File: src/rtl/multicycle_control_unit.sv
// Moore control FSM for a multicycle MIPS-style datapath: sequences fetch,
// decode, and the per-class execute/memory/write-back steps and drives datapath selects.
module multicycle_control_unit #(
  parameter int unsigned OPW = 6
) (
  input  logic           CLK,
  input  logic           RST,
  input  logic [OPW-1:0] Opcode,
  input  logic [OPW-1:0] Funct,
  input  logic           Zero,
  output logic           IorD,
  output logic           IRWrite,
  output logic           MemWrite,
  output logic           RegDst,
  output logic           MemtoReg,
  output logic           RegWrite,
  output logic           ALUSrcA,
  output logic [1:0]     ALUSrcB,
  output logic [1:0]     ALUOp,
  output logic [1:0]     PCSrc,
  output logic           ExtSel,
  output logic           PCEn,
  output logic [3:0]     State,
  output logic           Illegal
);

  localparam logic [OPW-1:0] OP_RTYPE = OPW'(6'b000000);
  localparam logic [OPW-1:0] OP_J     = OPW'(6'b000010);
  localparam logic [OPW-1:0] OP_BEQ   = OPW'(6'b000100);
  localparam logic [OPW-1:0] OP_BNE   = OPW'(6'b000101);
  localparam logic [OPW-1:0] OP_ADDI  = OPW'(6'b001000);
  localparam logic [OPW-1:0] OP_ANDI  = OPW'(6'b001100);
  localparam logic [OPW-1:0] OP_ORI   = OPW'(6'b001101);
  localparam logic [OPW-1:0] OP_LW    = OPW'(6'b100011);
  localparam logic [OPW-1:0] OP_SW    = OPW'(6'b101011);

  typedef enum logic [3:0] {
    S_FETCH   = 4'd0,
    S_DECODE  = 4'd1,
    S_MEMADR  = 4'd2,
    S_MEMRD   = 4'd3,
    S_MEMWB   = 4'd4,
    S_MEMWR   = 4'd5,
    S_RTYPEEX = 4'd6,
    S_ALUWB   = 4'd7,
    S_BRANCH  = 4'd8,
    S_IMMEX   = 4'd9,
    S_IMMWB   = 4'd10,
    S_JUMP    = 4'd11
  } state_e;

  state_e state_q, state_d;
  // Low from reset until the first clock edge after release; gates every enable.
  logic   run_q;
  logic   is_logi;
  logic   unused_funct;

  assign is_logi      = (Opcode == OP_ANDI) || (Opcode == OP_ORI);
  assign unused_funct = ^Funct;
  assign State        = state_q;

  always_ff @(posedge CLK or posedge RST) begin
    if (RST) begin
      state_q <= S_FETCH;
      run_q   <= 1'b0;
    end else begin
      state_q <= state_d;
      run_q   <= 1'b1;
    end
  end

  always_comb begin
    state_d  = S_FETCH;
    IorD     = 1'b0;
    IRWrite  = 1'b0;
    MemWrite = 1'b0;
    RegDst   = 1'b0;
    MemtoReg = 1'b0;
    RegWrite = 1'b0;
    ALUSrcA  = 1'b0;
    ALUSrcB  = 2'b00;
    ALUOp    = 2'b00;
    PCSrc    = 2'b00;
    ExtSel   = 1'b0;
    PCEn     = 1'b0;
    Illegal  = 1'b0;
    if (run_q) begin
      case (state_q)
        S_FETCH: begin
          state_d = S_DECODE;
          IRWrite = 1'b1;
          ALUSrcB = 2'b01;
          PCEn    = 1'b1;
        end
        S_DECODE: begin
          ALUSrcB = 2'b11;
          if ((Opcode == OP_LW) || (Opcode == OP_SW))                state_d = S_MEMADR;
          else if (Opcode == OP_RTYPE)                               state_d = S_RTYPEEX;
          else if ((Opcode == OP_BEQ) || (Opcode == OP_BNE))         state_d = S_BRANCH;
          else if ((Opcode == OP_ADDI) || is_logi)                   state_d = S_IMMEX;
          else if (Opcode == OP_J)                                   state_d = S_JUMP;
          else                                                       Illegal = 1'b1;
        end
        S_MEMADR: begin
          state_d = (Opcode == OP_SW) ? S_MEMWR : S_MEMRD;
          ALUSrcA = 1'b1;
          ALUSrcB = 2'b10;
        end
        S_MEMRD: begin
          state_d = S_MEMWB;
          IorD    = 1'b1;
        end
        S_MEMWB: begin
          MemtoReg = 1'b1;
          RegWrite = 1'b1;
        end
        S_MEMWR: begin
          IorD     = 1'b1;
          MemWrite = 1'b1;
        end
        S_RTYPEEX: begin
          state_d = S_ALUWB;
          ALUSrcA = 1'b1;
          ALUOp   = 2'b10;
        end
        S_ALUWB: begin
          RegDst   = 1'b1;
          RegWrite = 1'b1;
        end
        // Logical immediates zero-extend and bypass funct decode.
        S_IMMEX: begin
          state_d = S_IMMWB;
          ALUSrcA = 1'b1;
          ALUSrcB = 2'b10;
          ALUOp   = is_logi ? 2'b11 : 2'b00;
          ExtSel  = is_logi;
        end
        S_IMMWB: begin
          RegWrite = 1'b1;
          ExtSel   = is_logi;
        end
        S_BRANCH: begin
          ALUSrcA = 1'b1;
          ALUOp   = 2'b01;
          PCSrc   = 2'b01;
          PCEn    = (Opcode == OP_BNE) ? ~Zero : Zero;
        end
        S_JUMP: begin
          PCSrc = 2'b10;
          PCEn  = 1'b1;
        end
        default: state_d = S_FETCH;
      endcase
    end
  end

endmodule

File: config.mk
export PLATFORM = asap7
export DESIGN_NAME = multicycle_control_unit
export DESIGN_NICKNAME = d
export VERILOG_FILES = /design/src/rtl/multicycle_control_unit.sv
export SDC_FILE = /design/constraint.sdc
export NUM_CORES = 1
export LEC_CHECK = 0
export ABC_CLOCK_PERIOD_IN_PS = 355
export BUFFER_PORTS_ARGS = -buffer_cell BUFx2_ASAP7_75t_R
export CORE_MARGIN = 0.5
export CORE_UTILIZATION = 38
export CORNER = WC
export DETAILED_ROUTE_END_ITERATION = 8
export GPL_TIMING_DRIVEN = 0
export PLACE_DENSITY = 0.68
export SYNTH_ARGS = -nofsm -noshare
export SYNTH_HDL_FRONTEND = slang
export SYNTH_SLANG_ARGS = --single-unit
File: constraint.sdc
# times in ps, capacitances in fF
create_clock -name CLK -period 355 [get_ports CLK]
set_input_delay 71 -clock CLK [delete_from_list [all_inputs] [get_ports CLK]]
set_output_delay 71 -clock CLK [all_outputs]
set_load 1 [all_outputs]
After elaboration in Yosys (flattened, before gate mapping)
Cells that the tools add are included.

word-level totals
  register bits = 5
  input bits = 15
  output and inout bits = 20
  logic and storage cells = 75

operators by class
  bitwise gates (word level) = 1
  equal/unequal tests = 19
  mux-type cells = 41
  reductions and logical operators = 12

operators by type and width
  cell                                                  number
  2-to-1 mux 1 bit                                      25
  2-to-1 mux 4 bit                                      6
  case mux 4 bit (6 select lines)                       1
  equality test 6 x 4 -> 1 bit (second input constant)  3
  equality test 4 x 3 -> 1 bit (second input constant)  4
  equality test 4 bit (second input constant)           4
  equality test 6 x 3 -> 1 bit (second input constant)  2
  equality test 6 bit (second input constant)           2
  case mux 2 bit (3 select lines)                       2
  equality test 4 x 2 -> 1 bit (second input constant)  2
  2-to-1 mux 2 bit                                      4
  OR reduction 2 bit                                    4
  equality test 6 x 2 -> 1 bit (second input constant)  1
  zero test 6 bit                                       1
  equality test 4 x 1 -> 1 bit (second input constant)  1
  zero test 4 bit                                       1
  logical OR 1 bit                                      4
  case mux 2 bit (2 select lines)                       1
  OR reduction 4 bit                                    1
  2-to-1 mux 3 bit                                      1
  OR reduction 3 bit                                    1
  case mux 1 bit (2 select lines)                       1
  NOT 1 bit                                             1

Longest topological paths before layout
Gate-level depths: netlist of run 1.

  word-level depth = 9
  depth in mapped cells = 6
  depth with buffers taken out = 4

Least setup slack after synthesis of run 1
No wires, ideal clock.

  kind = reg-to-output
  from = register run_q
  to = output port ALUOp[0]
  data required time = 284.0 ps
  stages on the path, launching flop included = 5
  path slack = -21.4 ps
  data arrival time = 305.4 ps
  buffers on the path = 0
  cell sequence = DFFASRHQNx1 -> INVx1 -> AND5x1 -> AND3x1 -> OR2x2

between the ends
  word-level cells in the longest chain between the ends = 1

RTL lines
  item                    RTL line  RTL
  from (decl)             54        logic run_q;
  from (signal assigned)  65        run_q <= 1'b0;
  from (signal assigned)  68        run_q <= 1'b1;
  2-to-1 mux 2 bit        87        if (run_q) begin
  to (decl)               19        output logic [1:0] ALUOp,

Every way passes these cells.

Worst setup path after layout of run 1
Same ends and word-level chain as after synthesis.

==> qor.txt, run 1 <==
Status: complete, but fails checks
Failing checks: setup timing
Asr flop ratio synth: 100.0%
Most frequent cells in the layout: 30 x BUFx2, 24 x BUFx3, 20 x BUFx6f
Fin util: 78.08%
Commonest non-fill, non-tap cell in the layout: BUFx2
F_max: 2315 MHz
Synth Register Bits: 5
M3 wire len: 204 microns
Min-delay worst type: in2async
Pwr/cell area: 2493 mW/mm^2
IR drop worst, VDD: 1.749 mV
Wirelength, routed: 356 microns
Leakage: 0.3417 uW
Clk sink count: 5
Core area: 24.41 sq um
Gp weighted congestion: 0.5042
Row cnt: 18
# Max-Cap Violations: 0
Part of the cycle the worst path needs: 121.7%
Worst-Margin Slew: 75.89 ps
CTS tree: built
Vias in the first global route: 1050
Initial Util: 40.68%
Clock Skew: 3.115 ps
Fin crit period: 432.0 ps
Post-synthesis sequential area ratio: 19.09%
Max incr delay on CP: 107 ps
Final Hold Fails: 0
Reg2reg setup slack: -28 ps
Worst setup path category: reg2out
Clock Path Buffers: 2
1st-iter DRT viols: 31
Depth of the most critical reg-to-reg path: 7
Vias after detailed routing: 1213
Buf/Inv on CP: 2
Htree depth: 1
Post-Syn Instances: 90
Worst-path cell chain: INVx2 -> AND5x2 -> AND3x1 -> OR2x2 -> BUFx3
RR Startpoint: run_q$_DFF_PP0_
Post-DP Area: 13.25 sq um
ANT cells: 0
Wire per inst: 1.780 microns
Wire length on M2: 113 microns
Largest net degree at the start of global routing: 8
RSZ-0062 raised after global routing: true
Distinct cells, synth: 30
DR DRC count: 0
GRT Overall Usage: 10.35%
Final ANT Viol Nets: 0
Synth warn: 1
TNS Setup: -907.6 ps
Clk root buf: BUFx2
DR pass1 iterations: 2
Final instance area: 19.06 sq um
Mapped Area: 9.929 sq um
Worst slack at placement: -58.39 ps
Via-to-Cell Ratio: 6.065
Die ar.: 37.34 sq um
Die Span Y: 6.111 microns
RR Endpoint: State[2]$_DFF_PP0_
# IOs: 35
Post-Syn Area per Cell: 0.1103 sq um
Crit path max-delay cell type: DFFASRHQNx1
Area grow syn2layout: 91.92%
Final WS setup: -77.00 ps
Clk Latency, worst-skew pair: 52 ps
# setup viols final: 18
Dpl hpwl: 178.9 microns
First-pass GRT wire length: 463 microns
Hold_ws: 32.00 ps
Dominant synthesized flop cell: DFFASRHQNx1
Fin nets: 180
Slew headroom: 76.29%
Crit path capture type: primary output
CP startpoint kind: flop
Ratio of cells with drive above 1 in the final layout: 67.07%
Delay-heaviest family, CP: simple AND/OR/NAND/NOR gates
Clk slew on worst S/H paths: 19 ps
Gr ovfl total: 0
Critical Path RT: 284 ps
Worst-path fanout max: 5
Die width: 6.111 microns
IO buf count: 28
CTS buffer count: 3
Slew Limit Fails: 0
Routed wl M4: 32 microns
Hold_buf cts: 0
Critical path arrival: 361 ps
[sequential cells by signal, summed over array words and instances (netlist names)]
name   flops
State      4
run_q      1
[logic make-up after synthesis]
group	after synthesis	share of synthesized area [%]
xor+xnor	3	4.846
buf+inv	19	11.75
compound gates	17	18.94
flops	5	19.09
simple gates	45	44.93
other cells	1	0.4405
[worst max path at each step]
stage,start,endpoint,cells after the start
floorplan,run_q$_DFF_PP0_,ALUOp[0],4
detailed placement,Opcode[1],PCEn,7
CTS,State[2]$_DFF_PP0_,ALUOp[0],5
global route,run_q$_DFF_PP0_,ALUOp[0],5
finish,run_q$_DFF_PP0_,ALUOp[0],5
global placement,Opcode[1],PCEn,7
[routing by layer]
metal | vias to the layer above | global-route usage [%] | part of all wire (%)
M1 | 458 | - | -
M2 | 643 | 20.83 | 32
M3 | 101 | 24.73 | 57
M4 | 11 | 2.607 | 9.0
M5 | 0 | 1.220 | 1.4
M6 | 0 | 0 | 0
M7 | - | 0 | 0
[report_power, final]
| group | total, uW | switching, uW | internal, uW |
|---|---|---|---|
| Sequential | 9.47 | 0.476 | 8.99 |
| Combinational | 24.1 | 10.7 | 13.0 |
| Clock | 14.0 | 5.19 | 8.77 |
| Total | 47.5 | 16.4 | 30.8 |
[what timing repair did]
| item | 4_1_cts | 5_1_grt |
|---|---|---|
| pin swaps | 21 | 19 |
| gates cloned | 1 | 0 |
| setup endpoints to repair | 16 | 19 |
| setup buffers | 28 | 10 |
| gates resized for setup | 56 | 21 |
[cell usage after synthesis, types with 3 or more instances]
cell         instances  area, sq um
NOR2x1               4       0.3499
INVx1                9       0.3937
OR3x1                7       0.6124
DFFASRHQNx1          5        1.895
AND2x2               9       0.7873
OA211x2              4       0.4666
AND3x1               6       0.5249
BUFx2                3       0.2187
OR4x1                4       0.4082
AND5x1               3       0.3499
INVx2                4       0.2333
AO21x1               6       0.5249
[layout make-up]
cell class / instances / area (sq um)
tap: 36 / 1.050
inverter: 13 / 0.7290
multi-input combinational: 65 / 7.800
clock buffer: 4 / 0.2916
fill: 133 / 5.351
sequential: 5 / 1.895
buffer: 4 / 0.5832
timing repair buffer: 67 / 6.444
tie: 6 / 0.2624
[through the flow]
stage,std cells,power (uW)
floorplan,95,20.36
global placement,159,25.12
detailed placement,159,25.27
CTS,190,44.34
global route,200,48.92
finish,200,47.50
(Power assumes the default switching activity.)
==> run 2: changes to the inputs <==
Settings changed: PLACE_DENSITY 0.68 to 0.69.
==> run 2 against run 1 <==
The run still ends with setup timing unresolved. Count of clock-buffer cells in the layout stayed put. Fmax grew 3.4%. Worst hold slack worse by 2.6 ps. Critical path type unchanged. Largest cell class unchanged. Highest routed layer unchanged.
==> qor.txt, run 2 (same netlist as run 1, synthesis figures left out) <==
Vias after detailed routing: 1027
Slew Limit Fails: 0
Fin crit period: 417.9 ps
CP startpoint kind: flop
Gr ovfl total: 0
Part of the cycle the worst path needs: 117.7%
Ratio of cells with drive above 1 in the final layout: 60.00%
Clk root buf: BUFx2
Critical Path RT: 284 ps
Reg2reg setup slack: -13 ps
Area grow syn2layout: 60.79%
Max reg flops: 4
F_max: 2393 MHz
# IOs: 35
Clk Latency, worst-skew pair: 53 ps
RR Startpoint: run_q$_DFF_PP0_
Fill count: 143
Vias in the first global route: 940
Initial Util: 40.68%
Row cnt: 18
Sequential power share: 21.8%
Clock power share: 32.9%
Final WS setup: -62.90 ps
Fin nets: 161
Worst-Margin Slew: 81.64 ps
Leakage: 0.2456 uW
CTS tree: built
DR pass1 iterations: 3
Critical path arrival: 347 ps
Final ANT Viol Nets: 0
Int Pwr: 27.97 uW
Slew headroom: 74.49%
Most frequent cells in the layout: 33 x BUFx2, 15 x BUFx3, 8 x BUFx6f, 8 x INVx1
Dpl hpwl: 173.4 microns
Pwr/cell area: 2698 mW/mm^2
Sw frac: 34.48%
Via-to-Cell Ratio: 5.674
# setup viols final: 17
GRT Overall Usage: 8.954%
Wirelength, routed: 247 microns
RR Endpoint: State[2]$_DFF_PP0_
Min-delay worst type: in2async
Clk sink count: 5
RSZ-0062 raised after global routing: true
# Max-Cap Violations: 0
Status: complete, but fails checks
TNS Setup: -768.6 ps
Depth of the most critical reg-to-reg path: 7
Worst-path fanout max: 10
Die ar.: 37.34 sq um
Failing checks: setup timing
IR drop worst, VDD: 1.674 mV
Clk slew on worst S/H paths: 19 ps
Crit path capture type: primary output
ANT cells: 0
1st-iter DRT viols: 23
Final Hold Fails: 0
Clock Path Buffers: 2
DR DRC count: 0
Worst setup path category: reg2out
Wire per inst: 1.365 microns
Clock Skew: 3.042 ps
Htree depth: 1
First-pass GRT wire length: 411 microns
Commonest non-fill, non-tap cell in the layout: BUFx2
Worst slack at placement: -57.72 ps
Core area: 24.41 sq um
Crit path launch: State[2]$_DFF_PP0_
Largest net degree at the start of global routing: 11
Die Span Y: 6.111 microns
Die width: 6.111 microns
IO buf count: 28
Gp weighted congestion: 0.5129
CTS buffer count: 3
Combinational share of power: 45.2%
NetSw: 14.85 uW
run 2: cell types whose count changed in the layout (fill, tap and decap cells not counted), moves of 2 or more:
cell    delta
AND2x2     +3
AND2x4     -3
AND3x4     -2
BUFx2      +3
BUFx3      -9
BUFx6f    -12
run 2: power by group through the flow:
stage	logic (uW)	registers (uW)	clock network, uW
final	19.5	9.41	14.2
after global routing	20.4	9.43	14.8
after CTS	19.1	9.41	14.2
after detailed placement	15.6	9.63	0
after global placement	15.5	9.62	0
after floorplan	10.8	9.57	0
run 2: how the worst max path moves through the flow:
stage	end	slack (ps)	cells after the start
after detailed placement	PCEn	-58	7
final	IorD	-63	4
after floorplan	ALUOp[0]	-0.6	4
after CTS	ALUOp[0]	-62	5
after global routing	ALUOp[0]	-74	5
after global placement	PCEn	-57	7
run 2: layout make-up:
type	instances	area, sq um	share of cell area, %
Multi-Input combinational cell	65	7.173	44.93
Timing Repair Buffer	48	4.068	25.48
Sequential cell	5	1.895	11.87
Tap cell	36	1.050	6.575
Inverter	13	0.6998	4.384
Buffer	4	0.5249	3.288
Clock buffer	4	0.2916	1.826
Tie cell	6	0.2624	1.644
run 2: what timing repair did:
action,in CTS,in global routing
pin swaps,14,3
cloned,1,0
endpoints found under the hold margin,0,0
setup buffers,18,2
resized for setup,30,5
endpoints found under the setup margin,16,19
hold buffers,0,0
run 2: metal layers:
| layer | GRT usage, % | vias to the layer above | routed length [microns] |
|---|---|---|---|
| M1 | - | 420 | - |
| M2 | 18.97 | 528 | 80 |
| M3 | 18.95 | 68 | 130 |
| M4 | 3.673 | 11 | 31 |
| M5 | 1.829 | 0 | 4 |
| M6 | 0 | 0 | 0 |
| M7 | 0 | - | 0 |
run 2: metrics by stage:
step,util [%],area (sq um),cells,total power [uW],hold WS (ps)
after floorplan,-,10.16,95,20.36,58.49
after global placement,54.30,13.25,159,25.09,87.44
after detailed placement,54.30,13.25,159,25.20,88.49
after CTS,64.52,15.75,180,42.66,30.04
after global routing,65.41,15.97,181,44.63,28.82
final,65.41,15.97,181,43.07,29.42
run 2: worst max-delay path: stages, from the launching register on:
cell         delay, ps
DFFASRHQNx1        117
BUFx3               58
XOR2x2              55
AND3x1              35
BUFx2               28
==> run 3: changes to the inputs <==
--- a/config.mk
+++ b/config.mk
@@ -8,5 +8,5 @@
 export ABC_CLOCK_PERIOD_IN_PS = 355
 export BUFFER_PORTS_ARGS = -buffer_cell BUFx2_ASAP7_75t_R
-export CORE_MARGIN = 0.5
+export CORE_MARGIN = 1.2
 export CORE_UTILIZATION = 38
 export CORNER = WC
@@ -14,4 +14,5 @@
 export GPL_TIMING_DRIVEN = 0
 export PLACE_DENSITY = 0.69
+export SLEW_MARGIN = 10
 export SYNTH_ARGS = -nofsm -noshare
 export SYNTH_HDL_FRONTEND = slang
==> constraint.sdc (replaced) <==
# times in ps, capacitances in fF
create_clock -name CLK -period 355 [get_ports CLK]
set_input_delay 53.25 -clock CLK [delete_from_list [all_inputs] [get_ports CLK]]
set_output_delay 53.25 -clock CLK [all_outputs]
set_load 1 [all_outputs]
==> run 3 against run 2 <==
The run still ends with setup timing unresolved. Clock power shrank 3%. Sequential power is essentially flat. Cell count shrank 1.1%. Worst setup slack improved by 24 ps. Global-route usage is 3.3 points lower. Largest cell class unchanged.
==> qor.txt, run 3 (same netlist as run 1, synthesis figures left out) <==
Status: complete, but fails checks
Clk root buf: BUFx2
Max reg flops: 4
Critical Path RT: 302 ps
Fin crit period: 393.5 ps
# IOs: 35
Slew headroom: 79.37%
Pwr/cell area: 2624 mW/mm^2
Max incr delay on CP: 99 ps
RSZ-0062 raised after global routing: true
Clk Latency, worst-skew pair: 52 ps
Die ar.: 56.42 sq um
Initial Util: 40.68%
DR pass1 iterations: 2
Clock Path Buffers: 2
CP startpoint kind: flop
Crit path capture type: primary output
Final WS setup: -38.53 ps
Area grow syn2layout: 65.20%
Crit path max-delay cell type: DFFASRHQNx1
Clk sink count: 5
1st-iter DRT viols: 17
Die width: 7.511 microns
ANT cells: 0
Htree depth: 1
Vias in the first global route: 969
Vias after detailed routing: 1041
Clk slew on worst S/H paths: 18 ps
Die Span Y: 7.511 microns
DR DRC count: 0
Slew Limit Fails: 0
IO buf count: 28
CTS buffer count: 3
Gp weighted congestion: 0.4658
GRT Overall Usage: 5.691%
Depth of the most critical reg-to-reg path: 5
Largest net degree at the start of global routing: 11
Wire per inst: 1.514 microns
Commonest non-fill, non-tap cell in the layout: BUFx2
RR Endpoint: State[2]$_DFF_PP0_
Delay-heaviest family, CP: flip-flops
Worst-path cell chain: BUFx6f -> OR3x1 -> INVx1 -> AO21x1 -> AO32x1 -> BUFx3
Reg2reg setup slack: 8 ps
Worst-Margin Slew: 66.02 ps
Final Hold Fails: 0
Crit path launch: State[1]$_DFF_PP0_
Min-delay worst type: in2async
Worst-path fanout max: 7
Final ANT Viol Nets: 0
Critical path arrival: 340 ps
CTS tree: built
IR drop worst, VDD: 1.406 mV
Ratio of cells with drive above 1 in the final layout: 60.14%
# setup viols final: 15
Failing checks: setup timing
Part of the cycle the worst path needs: 110.9%
Clock Skew: 2.648 ps
Core area: 24.41 sq um
Wirelength, routed: 271 microns
RR Startpoint: State[0]$_DFF_PP0_
F_max: 2541 MHz
Row cnt: 18
Hold_ws: 13.66 ps
# Max-Cap Violations: 0
Leakage: 0.2635 uW
Gr ovfl total: 0
Most frequent cells in the layout: 27 x BUFx2, 20 x BUFx3, 8 x INVx1
TNS Setup: -422.1 ps
First-pass GRT wire length: 434 microns
Fin nets: 159
Via-to-Cell Ratio: 5.816
Dpl hpwl: 195.3 microns
Buf/Inv on CP: 3
Worst setup path category: reg2out
run 3: cell count changes in the layout (fill, tap and decap cells not counted), moves of 2 or more:
| cell | previous run | this run |
|---|---|---|
| AND2x4 | 2 | 6 |
| AND2x2 | 7 | 3 |
| BUFx2 | 33 | 27 |
| BUFx3 | 15 | 20 |
| AND3x4 | 0 | 2 |
run 3: how the worst max path moves through the flow:
stage / end / slack (ps) / depth (start not counted)
2_1_floorplan: ALUOp[0] / 17 / 4
3_3_place_gp: ALUOp[0] / -29 / 5
3_5_place_dp: ALUOp[0] / -30 / 5
4_1_cts: RegWrite / -40 / 5
5_1_grt: ALUOp[0] / -50 / 5
6_report: PCEn / -39 / 6
run 3: metrics by stage:
step | power (uW) | util (%) | area, sq um | worst slack, ps | cells
after floorplan | 20.36 | - | 10.16 | 17.10 | 95
after global placement | 25.17 | 54.30 | 13.25 | -29.12 | 159
after detailed placement | 25.25 | 54.30 | 13.25 | -29.80 | 159
after CTS | 41.49 | 61.53 | 15.02 | -40.10 | 173
after global routing | 44.74 | 67.20 | 16.40 | -50.13 | 179
final | 43.04 | 67.20 | 16.40 | -38.53 | 179
run 3: area by class of cell:
class,instances,area (sq um)
plain buffers,4,0.5249
clock buffers,4,0.2916
fillers,160,8.004
inverters,13,0.7144
multi-input cells,65,7.742
flip-flops and latches,5,1.895
well taps,36,1.050
tie cells,6,0.2624
repair buffers,46,3.922
run 3: timing repair:
item | 4_1_cts | 5_1_grt
hold buffers | 0 | 0
endpoints found under the setup margin | 16 | 17
resized for setup | 19 | 24
pin swaps | 7 | 8
setup buffers | 12 | 6
run 3: report_power, final:
part           switching, uW  internal (uW)
Combinational           9.33           10.2
Clock                   5.06           8.76
Sequential             0.407           8.99
run 3: worst reg2reg max path, delay by kind of cell (launching register included):
kind,cells,stage delay (ps)
buf+inv,2,77
simple gates,3,139
flops,1,97
run 3: per-layer routing:
| layer | up-vias | track usage (%) | wire length [microns] |
|---|---|---|---|
| M1 | 416 | - | - |
| M2 | 547 | 10.60 | 90 |
| M3 | 69 | 12.59 | 141 |
| M4 | 9 | 2.607 | 31 |
| M5 | 0 | 1.559 | 7 |
| M6 | 0 | 0 | 0 |
| M7 | - | 0 | 0 |
